$ cat src/rtl/multicycle_sequencer.sv
// Multicycle CPU control sequencer: fetch/decode/execute/memory/writeback FSM with ack timeouts.
// Optional feature: define RETIRE_CNT_EN to build the retired-instruction counter.
module multicycle_sequencer #(
   parameter int ACK_TIMEOUT = 8
) (
   input  logic       clk,
   input  logic       rst,
   input  logic [5:0] op_in,
   input  logic       imem_ack,
   input  logic       dmem_ack,
   input  logic       zero,
   output logic       imem_req,
   output logic       dmem_req,
   output logic       dmem_we,
   output logic       ir_write,
   output logic       pc_write,
   output logic [1:0] pc_src,
   output logic       reg_write,
   output logic       jal,
   output logic [1:0] alu_op,
   output logic [3:0] state,
   output logic       halted,
   output logic       fault,
   output logic [15:0] retire_cnt
);

   typedef enum logic [3:0] {
      S_FETCH  = 4'd0,
      S_DECODE = 4'd1,
      S_EXEC   = 4'd2,
      S_MEM    = 4'd3,
      S_WB     = 4'd4,
      S_BRANCH = 4'd5,
      S_JUMP   = 4'd6,
      S_HALT   = 4'd7,
      S_FAULT  = 4'd8
   } state_t;

   localparam logic [5:0] OP_RTYPE = 6'b000000;
   localparam logic [5:0] OP_ADDI  = 6'b001000;
   localparam logic [5:0] OP_LW    = 6'b100011;
   localparam logic [5:0] OP_SW    = 6'b101011;
   localparam logic [5:0] OP_BEQ   = 6'b000100;
   localparam logic [5:0] OP_J     = 6'b000010;
   localparam logic [5:0] OP_JAL   = 6'b000011;
   localparam logic [5:0] OP_HALT  = 6'b111111;

   // Counter value during the last wait cycle we are allowed before faulting.
   localparam logic [7:0] WAIT_LAST = 8'(ACK_TIMEOUT - 1);

   state_t     state_q, state_d;
   logic [5:0] opcode_q, opcode_d;
   logic [7:0] wait_q, wait_d;
   logic       wait_expired;

   function automatic logic is_alu_class(input logic [5:0] op);
      return (op == OP_RTYPE) || (op == OP_ADDI) || (op == OP_LW) || (op == OP_SW);
   endfunction

   function automatic logic is_mem_op(input logic [5:0] op);
      return (op == OP_LW) || (op == OP_SW);
   endfunction

   function automatic logic is_legal(input logic [5:0] op);
      return is_alu_class(op) || (op == OP_BEQ) || (op == OP_J) ||
             (op == OP_JAL) || (op == OP_HALT);
   endfunction

   assign wait_expired = (wait_q == WAIT_LAST);

   always_ff @(posedge clk or posedge rst) begin
      if (rst) begin
         state_q  <= S_FETCH;
         opcode_q <= '0;
         wait_q   <= '0;
      end else begin
         state_q  <= state_d;
         opcode_q <= opcode_d;
         wait_q   <= wait_d;
      end
   end

   // Wait counter only survives while stalled in FETCH/MEM; every other path clears it.
   always_comb begin
      state_d  = state_q;
      opcode_d = opcode_q;
      wait_d   = '0;
      case (state_q)
         S_FETCH: begin
            if (imem_ack) begin
               state_d  = S_DECODE;
               opcode_d = op_in;
            end else if (wait_expired) begin
               state_d = S_FAULT;
            end else begin
               wait_d = wait_q + 8'd1;
            end
         end
         S_DECODE: begin
            if (is_alu_class(opcode_q))                     state_d = S_EXEC;
            else if (opcode_q == OP_BEQ)                    state_d = S_BRANCH;
            else if ((opcode_q == OP_J) || (opcode_q == OP_JAL)) state_d = S_JUMP;
            else if (opcode_q == OP_HALT)                   state_d = S_HALT;
            else                                            state_d = S_FETCH;
         end
         S_EXEC: begin
            state_d = is_mem_op(opcode_q) ? S_MEM : S_WB;
         end
         S_MEM: begin
            if (dmem_ack) begin
               state_d = (opcode_q == OP_SW) ? S_FETCH : S_WB;
            end else if (wait_expired) begin
               state_d = S_FAULT;
            end else begin
               wait_d = wait_q + 8'd1;
            end
         end
         S_WB, S_BRANCH, S_JUMP: state_d = S_FETCH;
         S_HALT:                 state_d = S_HALT;
         S_FAULT:                state_d = S_FAULT;
         default:                state_d = S_FAULT;
      endcase
   end

   // Outputs are forced low while rst is held so nothing leaks during an abandoned instruction.
   always_comb begin
      imem_req  = 1'b0;
      dmem_req  = 1'b0;
      dmem_we   = 1'b0;
      ir_write  = 1'b0;
      pc_write  = 1'b0;
      pc_src    = 2'b00;
      reg_write = 1'b0;
      jal       = 1'b0;
      alu_op    = 2'b00;
      halted    = 1'b0;
      fault     = 1'b0;
      if (!rst) begin
         case (state_q)
            S_FETCH: begin
               imem_req = 1'b1;
               ir_write = imem_ack;
            end
            S_DECODE: begin
               pc_write = !is_legal(opcode_q);
            end
            S_EXEC: begin
               alu_op = (opcode_q == OP_RTYPE) ? 2'b10 : 2'b00;
            end
            S_MEM: begin
               dmem_req = 1'b1;
               dmem_we  = (opcode_q == OP_SW);
               pc_write = dmem_ack && (opcode_q == OP_SW);
            end
            S_WB: begin
               reg_write = 1'b1;
               pc_write  = 1'b1;
            end
            S_BRANCH: begin
               alu_op   = 2'b01;
               pc_write = 1'b1;
               pc_src   = zero ? 2'b01 : 2'b00;
            end
            S_JUMP: begin
               pc_write  = 1'b1;
               pc_src    = 2'b10;
               reg_write = (opcode_q == OP_JAL);
               jal       = (opcode_q == OP_JAL);
            end
            S_HALT:  halted = 1'b1;
            S_FAULT: fault  = 1'b1;
            default: fault  = 1'b1;
         endcase
      end
   end

   assign state = state_q;

`ifdef RETIRE_CNT_EN
   logic [15:0] retire_q, retire_d;

   assign retire_d = pc_write ? retire_q + 16'd1 : retire_q;

   always_ff @(posedge clk or posedge rst) begin
      if (rst) retire_q <= '0;
      else     retire_q <= retire_d;
   end

   assign retire_cnt = retire_q;
`else
   assign retire_cnt = '0;
`endif

endmodule

$ cat config.mk
export PLATFORM = asap7
export DESIGN_NAME = multicycle_sequencer
export DESIGN_NICKNAME = d
export VERILOG_FILES = /design/src/rtl/multicycle_sequencer.sv
export SDC_FILE = /design/constraint.sdc
export NUM_CORES = 1
export LEC_CHECK = 0
export ABC_CLOCK_PERIOD_IN_PS = 270
export BUFFER_PORTS_ARGS = -buffer_cell BUFx2_ASAP7_75t_R
export CAP_MARGIN = 25
export CORE_UTILIZATION = 47
export CORNER = TC
export DETAILED_ROUTE_END_ITERATION = 10
export GPL_ROUTABILITY_DRIVEN = 0
export PLACE_DENSITY = 0.78
export REMOVE_ABC_BUFFERS = 1
export SETUP_SLACK_MARGIN = 20.0
export SLEW_MARGIN = 20
export SYNTH_ARGS = -nofsm -noshare
export SYNTH_HDL_FRONTEND = slang
export SYNTH_SLANG_ARGS = --single-unit
$ cat constraint.sdc
# times in ps, capacitances in fF
create_clock -name clk -period 270 [get_ports clk]
set_input_delay 54 -clock clk [delete_from_list [all_inputs] [get_ports clk]]
set_output_delay 54 -clock clk [all_outputs]
set_load 1 [all_outputs]
==> results of run 1 <==
-- logic make-up (layout without fill, tap and decap cells) --
group	Yosys count	in the layout	share of synthesized area [%]
buffers and inverters	32	90	13.0
AO/OA/AOI/OAI	24	24	14.6
flip-flops	18	18	38.3
other	2	34	0.491
AND/OR/NAND/NOR	59	59	31.8
XOR/XNOR	2	2	1.80
-- cell type report --
cell class                 instances  area [sq um]
fill                             182          9.45
inverter                          12         0.656
multi-input combinational         85          9.07
clock buffer                       4         0.394
sequential                        18          6.82
tie                               34          1.49
tap                               44          1.28
timing repair buffer              74          7.09
-- through the flow --
step	hold slack, ps	TNS, ps	power (W)	util, %
after floorplan	54.1	-13.8	0.0000528	-
after global placement	73.2	-13.6	0.0000575	64.2
after detailed placement	73.8	-17.0	0.0000577	64.2
after CTS	27.8	-339	0.000104	70.2
after global routing	26.3	-455	0.000108	73.9
final	27.9	-371	0.000104	73.9
-- path summary, 6_finish.rpt --
path	start	end	slack [ps]	cells after the start
min in group asynchronous	rst	state[0]	34	3
setup reg to reg	state[3]	opcode_q[4]	8	7
setup / recovery	opcode_q[1]	pc_write	-68	7
max in group asynchronous	rst	wait_q[6]	212	3
hold / removal	op_in[3]	opcode_q[3]	28	2
hold reg to reg	wait_q[6]	wait_q[6]	73	2
-- cells in the final DEF (no fill, tap or decap), drive strengths merged, types with 6 or more instances in the layout --
master,instances
AND2,6
AND3,14
AO21,9
BUF,78
DFFASRHQN,18
INV,12
NAND2,12
OA21,6
TIEHI,18
TIELO,16
-- layer usage --
metal	track usage, %	wire length (um)	part of all wire [%]	vias up
M1	-	-	-	605
M2	16.1	151	37	834
M3	16.2	201	49	91
M4	2.72	42	10	15
M5	2.01	12	2.9	0
M6	0	0	0	0
M7	0	0	0	-
-- synthesized netlist by cell type (all sizes together), types with 2 or more instances --
cell	instances
INV	12
BUF	20
AO21	9
OR3	4
OA21	6
XOR2	2
NAND2	12
AND4	5
OR4	3
NOR2	5
AND2	6
OAI21	3
AND5	4
DFFASRHQN	18
OR2	5
AND3	14
AO221	4
-- repair_timing --
action / 4_1_cts / 5_1_grt
setup endpoints to repair: 17 / 27
gates resized for setup: 21 / 16
setup buffers: 14 / 6
pin swaps: 8 / 5
-- critical path, cell delays in order (launching register included) --
cell and delay (ps):
DFFASRHQNx1 71, BUFx3 27, OA211x2 31, INVx1 9
AO21x1 20, AND5x1 40, AO221x2 24, BUFx3 18
-- power by group through the flow --
stage / Combinational, W / Clock [W] / Sequential [W]
after floorplan: 0.00000508 / 0 / 0.0000477
after global placement: 0.00000987 / 0 / 0.0000477
after detailed placement: 0.00000998 / 0 / 0.0000477
after CTS: 0.0000102 / 0.0000480 / 0.0000460
after global routing: 0.0000116 / 0.0000502 / 0.0000459
final: 0.0000107 / 0.0000477 / 0.0000460
-- state kept, by name (all words and copies together) (netlist names) --
name      flops
opcode_q      6
state         4
wait_q        8
==> results.toml, run 1 <==
[outcome]
status = "finished with violations"
violations = "setup timing"

[clocking]
cts_made_buffers = 3
clk_latency_ps = 46
clk_pin_slew_ps = 29
root_buffer = "BUFx2"
clockBufferDepth = 2
tritoncts = "done"
ctsHoldBuffers = 0
cts.htree.levels = 1
clock_sinks = 18

[sta]
final_max_slew_viol_count = 0
hold_viol_final = 0
rsz0062_at_grt = "yes"
setup_viol = 12
tightest_slew_ps = 51.5
fin_crit_ps = 338
slew_headroom_pct = 83.9
fmax_mhz = 2960
period_share_pct = 125
final.setup_skew_ps = 4.74
setup_ws_ps = -68.2

[synth]
ys_top_cells_by_area = "DFFASRHQNx1 38%, BUFx2 7.4%, AND3x1 6.4%"
netlist_area_sq_um = 17.8
ys_ff_latch = 18
synth_top_flop_cell = "DFFASRHQNx1"
ys_seq_area_share_pct = 38.3
netlist_instances = 137
netlist.area_leader.share_pct = 38.3
synth_warnings = 1
synthDistinctLibCells = 31
avgSynthCellArea_sq_um = 0.130
synth_area_leader_cell = "DFFASRHQNx1"
synthArstFlopShare_pct = 100

[place]
post-place-cells = 247
dp_worst_setup_slack_ps = -17.0
dpl-instance-area_sq_um = 23.3
hpwl_um = 297
io_buffer_count = 27

[die]
fp.dieW_um = 8.16
core_sq_um = 36.2
start_util_pct = 49.2
placementRows = 22
io_pins = 44
die_area_sq_um = 66.5
fp.dieH_um = 8.16

[route]
vias = 1545
drt_iter0_drc = 27
via_per_inst = 5.70
drc = 0
wirelength_um = 408
drt-wirelength-per-cell_um = 1.51
first_pass_iters = 2
ant_nets = 0

[job]
cap_violations = 0

[final_layout]
final_area_sq_um = 26.8
instances_no_fill = 271
synthToLayoutAreaGrowth_pct = 50.4
n_antenna_cell = 0
nNetsFinal = 239
drive_gt1_share_pct = 48.9

[pwr]
p_clk_share_pct = 45.7
p_int_w = 0.0000728
p_comb_share_pct = 10.2
power_frac_seq_pct = 44.0
leakage_nw = 30.7
powerDensity_nw_per_um2 = 3900
vdd_ir_drop_max_uv = 1440
switchingPower_w = 0.0000316
swShare_pct = 30.3

[global_routing]
grt_max_degree = 23
grt.total_usage_pct = 7.62
grt_pass1_vias = 1439
grt-ovfl-total = 0
grt_first_pass_wirelength_um = 656

[critical_path]
endpoint_kind = "output pin"
crit_arrival_ps = 284
cp_max_fo = 3
cp-start-kind = "flip-flop"
cp_data_required_time_ps = 216
path_class = "reg -> out"

[worst_hold_path]
worstHoldPathType = "in -> reg"
(Power assumes the default switching activity.)
==> run 2, diff against run 1 <==
--- a/config.mk
+++ b/config.mk
@@ -8,11 +8,12 @@
 export ABC_CLOCK_PERIOD_IN_PS = 270
 export BUFFER_PORTS_ARGS = -buffer_cell BUFx2_ASAP7_75t_R
 export CAP_MARGIN = 25
-export CORE_UTILIZATION = 47
+export CORE_ASPECT_RATIO = 1.75
+export CORE_UTILIZATION = 45
 export CORNER = TC
 export DETAILED_ROUTE_END_ITERATION = 10
 export GPL_ROUTABILITY_DRIVEN = 0
-export PLACE_DENSITY = 0.78
+export PLACE_DENSITY = 0.75
 export REMOVE_ABC_BUFFERS = 1
 export SETUP_SLACK_MARGIN = 20.0
 export SLEW_MARGIN = 20
==> run 2 against run 1 <==
The flow still finishes with violations (setup timing). Hold slack lost 0.46 ps. Flip-flop and latch count unchanged. Critical path depth is 2 lower. Largest cell class unchanged. First-iteration DRC count is 48% higher. Maximum frequency is essentially flat. Combinational power about the same. Clock power hardly changed. Clock skew decreased by 0.13 ps. Die area up 4.8%.
==> results.toml, run 2 (synthesis gave the netlist of run 1 again) <==
[clocking]
clk_pin_slew_ps = 29
cts.htree.levels = 1
ctsHoldBuffers = 0
clock_sinks = 18
clk_latency_ps = 46
clockBufferDepth = 2
root_buffer = "BUFx2"
cts_made_buffers = 3
tritoncts = "done"

[pwr]
total_power_w = 0.000104
p_clk_share_pct = 45.9
leakage_nw = 31.3
switchingPower_w = 0.0000316
powerDensity_nw_per_um2 = 3800
power_frac_seq_pct = 44.1
p_int_w = 0.0000727
p_comb_share_pct = 10.0
vdd_ir_drop_max_uv = 2100
swShare_pct = 30.3

[critical_path]
cp.depth = 5
r2r_start = "state[1]"
critical_path.startpoint = "opcode_q[1]"
path_delay_family = "simple AND/OR/NAND/NOR gates"
cp-endpoint = "pc_write"
reg2reg_to = "opcode_q[1]"
r2r_cells = 9
path_class = "reg -> out"
cp-start-kind = "flip-flop"
cp_max_fo = 5
path_buf_inv = 1
slowest_stage = "DFFASRHQNx1"
critical_path.cell_chain = "OR3x1 > OR4x1 > AND5x1 > AO221x2 > BUFx3"
crit_arrival_ps = 284
cp_data_required_time_ps = 216
slowest_delay_ps = 78
endpoint_kind = "output pin"
reg2reg_slack_ps = -9

[sta]
final.setup_skew_ps = 4.62
setup_ws_ps = -68.0
setup_viol = 17
final_max_slew_viol_count = 0
period_share_pct = 125
tightest_slew_ps = 52.0
tns_ps = -405
rsz0062_at_grt = "yes"
fmax_mhz = 2960
fin_crit_ps = 338
hold_viol_final = 0
slew_headroom_pct = 83.7

[die]
start_util_pct = 46.8
fp.dieH_um = 10.3
core_sq_um = 38.1
fp.dieW_um = 6.76
io_pins = 44
die_area_sq_um = 69.7
placementRows = 30

[global_routing]
grt-ovfl-total = 0
grt_pass1_vias = 1530
grt_first_pass_wirelength_um = 653
grt.total_usage_pct = 7.32
grt_max_degree = 23

[worst_hold_path]
hold_start = "op_in[3]"
worstHoldPathType = "in -> reg"

[final_layout]
final_cell_mix = "40 x BUFx3, 18 x BUFx2, 18 x DFFASRHQNx1, 18 x TIEHIx1"
synthToLayoutAreaGrowth_pct = 53.9
fill_cells = 216
nNetsFinal = 238
drive_gt1_share_pct = 50.0
n_antenna_cell = 0
postLayoutCoreUtil_pct = 72.1
instances_no_fill = 286
largest_reg_flops = 8
largest-register = "wait_q"
layout_commonest_cell = "BUFx3"

[route]
drc = 0
first_pass_iters = 3
vias = 1517
drt_iter0_drc = 40
drt-wirelength-per-cell_um = 1.45
wirelength_um = 416
ant_nets = 0
via_per_inst = 5.30

[place]
post-place-cells = 261
hpwl_um = 320
io_buffer_count = 27

[job]
cap_violations = 0

[outcome]
status = "finished with violations"
violations = "setup timing"
## run 2: changes by cell type in the layout (fill, tap and decap cells not counted), moves of 2 or more
| cell | delta |
|---|---|
| BUFx6f | +2 |
| BUFx4f | +2 |
| BUFx3 | -6 |
| NAND2x2 | +2 |
| NAND2x1 | -2 |
## run 2: per-stage QoR
stage / setup slack, ps / hold WS [ps] / cell area (sq um)
detailed placement: -17.5 / 74.6 / 23.6
finish: -68.0 / 27.4 / 27.4
CTS: -67.7 / 26.1 / 26.1
global route: -74.7 / 24.0 / 27.4
floorplan: -13.8 / 54.1 / 17.6
global placement: -15.2 / 73.2 / 23.6
## run 2: how the worst min path moves through the flow
stage | cells after the start | slack (ps) | to
detailed placement | 2 | 75 | wait_q[3]
finish | 2 | 27 | opcode_q[3]
CTS | 2 | 26 | opcode_q[3]
global placement | 2 | 73 | wait_q[2]
global route | 2 | 24 | opcode_q[3]
floorplan | 1 | 54 | opcode_q[0]
## run 2: power groups by stage
| stage | clock network (W) | registers [W] | logic (W) |
|---|---|---|---|
| after global placement | 0 | 0.0000477 | 0.00000987 |
| final | 0.0000479 | 0.0000460 | 0.0000105 |
| after CTS | 0.0000482 | 0.0000460 | 0.0000101 |
| after detailed placement | 0 | 0.0000477 | 0.00000993 |
| after global routing | 0.0000505 | 0.0000459 | 0.0000113 |
| after floorplan | 0 | 0.0000477 | 0.00000508 |
## run 2: worst register-to-register path: stages (launching register included)
cell and delay [ps]:
DFFASRHQNx1 66, BUFx3 29, BUFx6f 19, BUFx6f 15
AND4x2 38, BUFx3 21, BUFx6f 17, BUFx6f 17
AO21x1 18, OA21x2 22
## run 2: repair_timing
item,CTS,global route
pin swaps,14,7
setup buffers,14,7
gates resized for setup,26,18
setup endpoints to repair,19,29
## run 2: cell type report
class	instances	area (sq um)	area share (%)
multi-input combinational	85	9.13	33.3
timing repair buffer	73	7.16	26.1
sequential	18	6.82	24.9
tap	60	1.75	6.38
tie	34	1.49	5.42
inverter	12	0.685	2.50
clock buffer	4	0.394	1.44
## run 2: routing by layer
metal	wire length (um)	track usage (%)
M7	0	0
M6	0	0
M5	24	3.42
M4	30	1.96
M3	246	16.7
M2	116	13.0
==> run 3, diff against run 2 <==
--- a/config.mk
+++ b/config.mk
@@ -11,11 +11,13 @@
 export CORE_ASPECT_RATIO = 1.75
 export CORE_UTILIZATION = 45
 export CORNER = TC
+export CTS_CLUSTER_DIAMETER = 15
 export DETAILED_ROUTE_END_ITERATION = 10
 export GPL_ROUTABILITY_DRIVEN = 0
 export PLACE_DENSITY = 0.75
 export REMOVE_ABC_BUFFERS = 1
 export SETUP_SLACK_MARGIN = 20.0
+export SKIP_CTS_REPAIR_TIMING = 1
 export SLEW_MARGIN = 20
 export SYNTH_ARGS = -nofsm -noshare
 export SYNTH_HDL_FRONTEND = slang
==> run 3 against run 2 <==
The run still ends with setup timing unresolved. Largest cell class unchanged. Die area unchanged. Via count up 0.20%. Sequential power about the same. Core utilization down 3.0 points. Count of clock-buffer cells in the layout unchanged. Highest routed layer unchanged.
==> results.toml, run 3 (synthesis gave the netlist of run 1 again) <==
[sta]
hold-worst-slack_ps = 27.3
tightest_slew_ps = 59.5
fmax_mhz = 3010
hold_viol_final = 0
slew_headroom_pct = 81.4
period_share_pct = 123
setup_viol = 12
rsz0062_at_grt = "yes"
setup_ws_ps = -62.5
final.setup_skew_ps = 4.74
final_max_slew_viol_count = 0
fin_crit_ps = 333

[pwr]
power_frac_seq_pct = 43.9
switchingPower_w = 0.0000320
p_clk_share_pct = 45.9
p_int_w = 0.0000728
total_power_w = 0.000105
swShare_pct = 30.5
p_comb_share_pct = 10.2
leakage_nw = 28.0
powerDensity_nw_per_um2 = 3990
vdd_ir_drop_max_uv = 2080

[final_layout]
largest-register = "wait_q"
largest_reg_flops = 8
final_cell_mix = "45 x BUFx3, 19 x BUFx2, 18 x DFFASRHQNx1, 18 x TIEHIx1, 16 x TIELOx1"
nNetsFinal = 233
layout_commonest_cell = "BUFx3"
drive_gt1_share_pct = 48.4
n_antenna_cell = 0
final_area_sq_um = 26.3
fill_cells = 236
synthToLayoutAreaGrowth_pct = 47.6

[route]
vias = 1520
wirelength_um = 399
drt_iter0_drc = 29
first_pass_iters = 2
ant_nets = 0
via_per_inst = 5.41
drc = 0
drt-wirelength-per-cell_um = 1.42

[critical_path]
slowest_stage = "DFFASRHQNx1"
slowest_delay_ps = 84
cp-start-kind = "flip-flop"
cp_data_required_time_ps = 216
path_class = "reg -> out"
critical_path.cell_chain = "INVx5 > OR4x1 > NOR2x2 > AND3x4 > AO221x2 > BUFx3"
cp_max_fo = 3
crit_arrival_ps = 279
endpoint_kind = "output pin"

[outcome]
status = "finished with violations"
violations = "setup timing"

[place]
dp_worst_setup_slack_ps = -17.5
io_buffer_count = 27
hpwl_um = 320
dpl-instance-area_sq_um = 23.6

[clocking]
clk_pin_slew_ps = 33
clockBufferDepth = 2
root_buffer = "BUFx2"
cts_made_buffers = 3
tritoncts = "done"
clk_latency_ps = 46
clock_sinks = 18
cts.htree.levels = 1

[die]
fp.dieW_um = 6.76
start_util_pct = 46.8
fp.dieH_um = 10.3
io_pins = 44
placementRows = 30
die_area_sq_um = 69.7
core_sq_um = 38.1

[global_routing]
grt-ovfl-total = 0
grt.total_usage_pct = 6.95
grt_pass1_vias = 1441
grt_first_pass_wirelength_um = 621
grt_max_degree = 23

[worst_hold_path]
worstHoldPathType = "in -> reg"

[job]
cap_violations = 0
run 3: cell type report:
cell class	instances	area (sq um)	area share [%]
clock buffer	4	0.394	1.50
inverter	12	0.656	2.49
multi-input combinational	85	9.07	34.5
sequential	18	6.82	25.9
tap	60	1.75	6.65
tie	34	1.49	5.65
timing repair buffer	68	6.12	23.3
run 3: per-layer routing:
layer	wire length [um]	GRT usage [%]	vias up
M1	-	-	593
M2	118	12.3	803
M3	231	15.6	88
M4	24	1.96	36
M5	24	3.42	0
M6	0	0	0
M7	0	0	-
run 3: power by group through the flow:
stage | logic [W] | clock network, W | registers [W]
floorplan | 0.00000508 | 0 | 0.0000477
CTS | 0.00000993 | 0.0000482 | 0.0000460
global placement | 0.00000987 | 0 | 0.0000477
detailed placement | 0.00000993 | 0 | 0.0000477
finish | 0.0000107 | 0.0000481 | 0.0000460
global route | 0.0000115 | 0.0000505 | 0.0000459
run 3: critical path, delay by kind of cell, from the launching register on:
family / cells / cell delay, ps
buffers and inverters: 2 / 28
AOI/OAI and AO/OA: 1 / 28
DFF: 1 / 84
and+or+nand+nor: 3 / 91
run 3: through the flow:
step                      setup TNS, ps  std cells  util [%]
final                              -384        281      69.1
after global routing               -450        281      69.1
after CTS                          -486        265      63.0
after detailed placement          -20.2        261      62.0
after global placement            -17.0        261      62.0
after floorplan                   -13.8        149         -
run 3: worst paths after layout:
path	from	end	slack, ps	cells past startpoint
max reg2reg	state[3]	state[0]	6	7
min in group asynchronous	rst	opcode_q[0]	34	3
max	state[3]	pc_write	-63	6
min reg2reg	wait_q[5]	wait_q[5]	75	2
max in group asynchronous	rst	opcode_q[3]	210	3
min	op_in[3]	opcode_q[3]	27	2
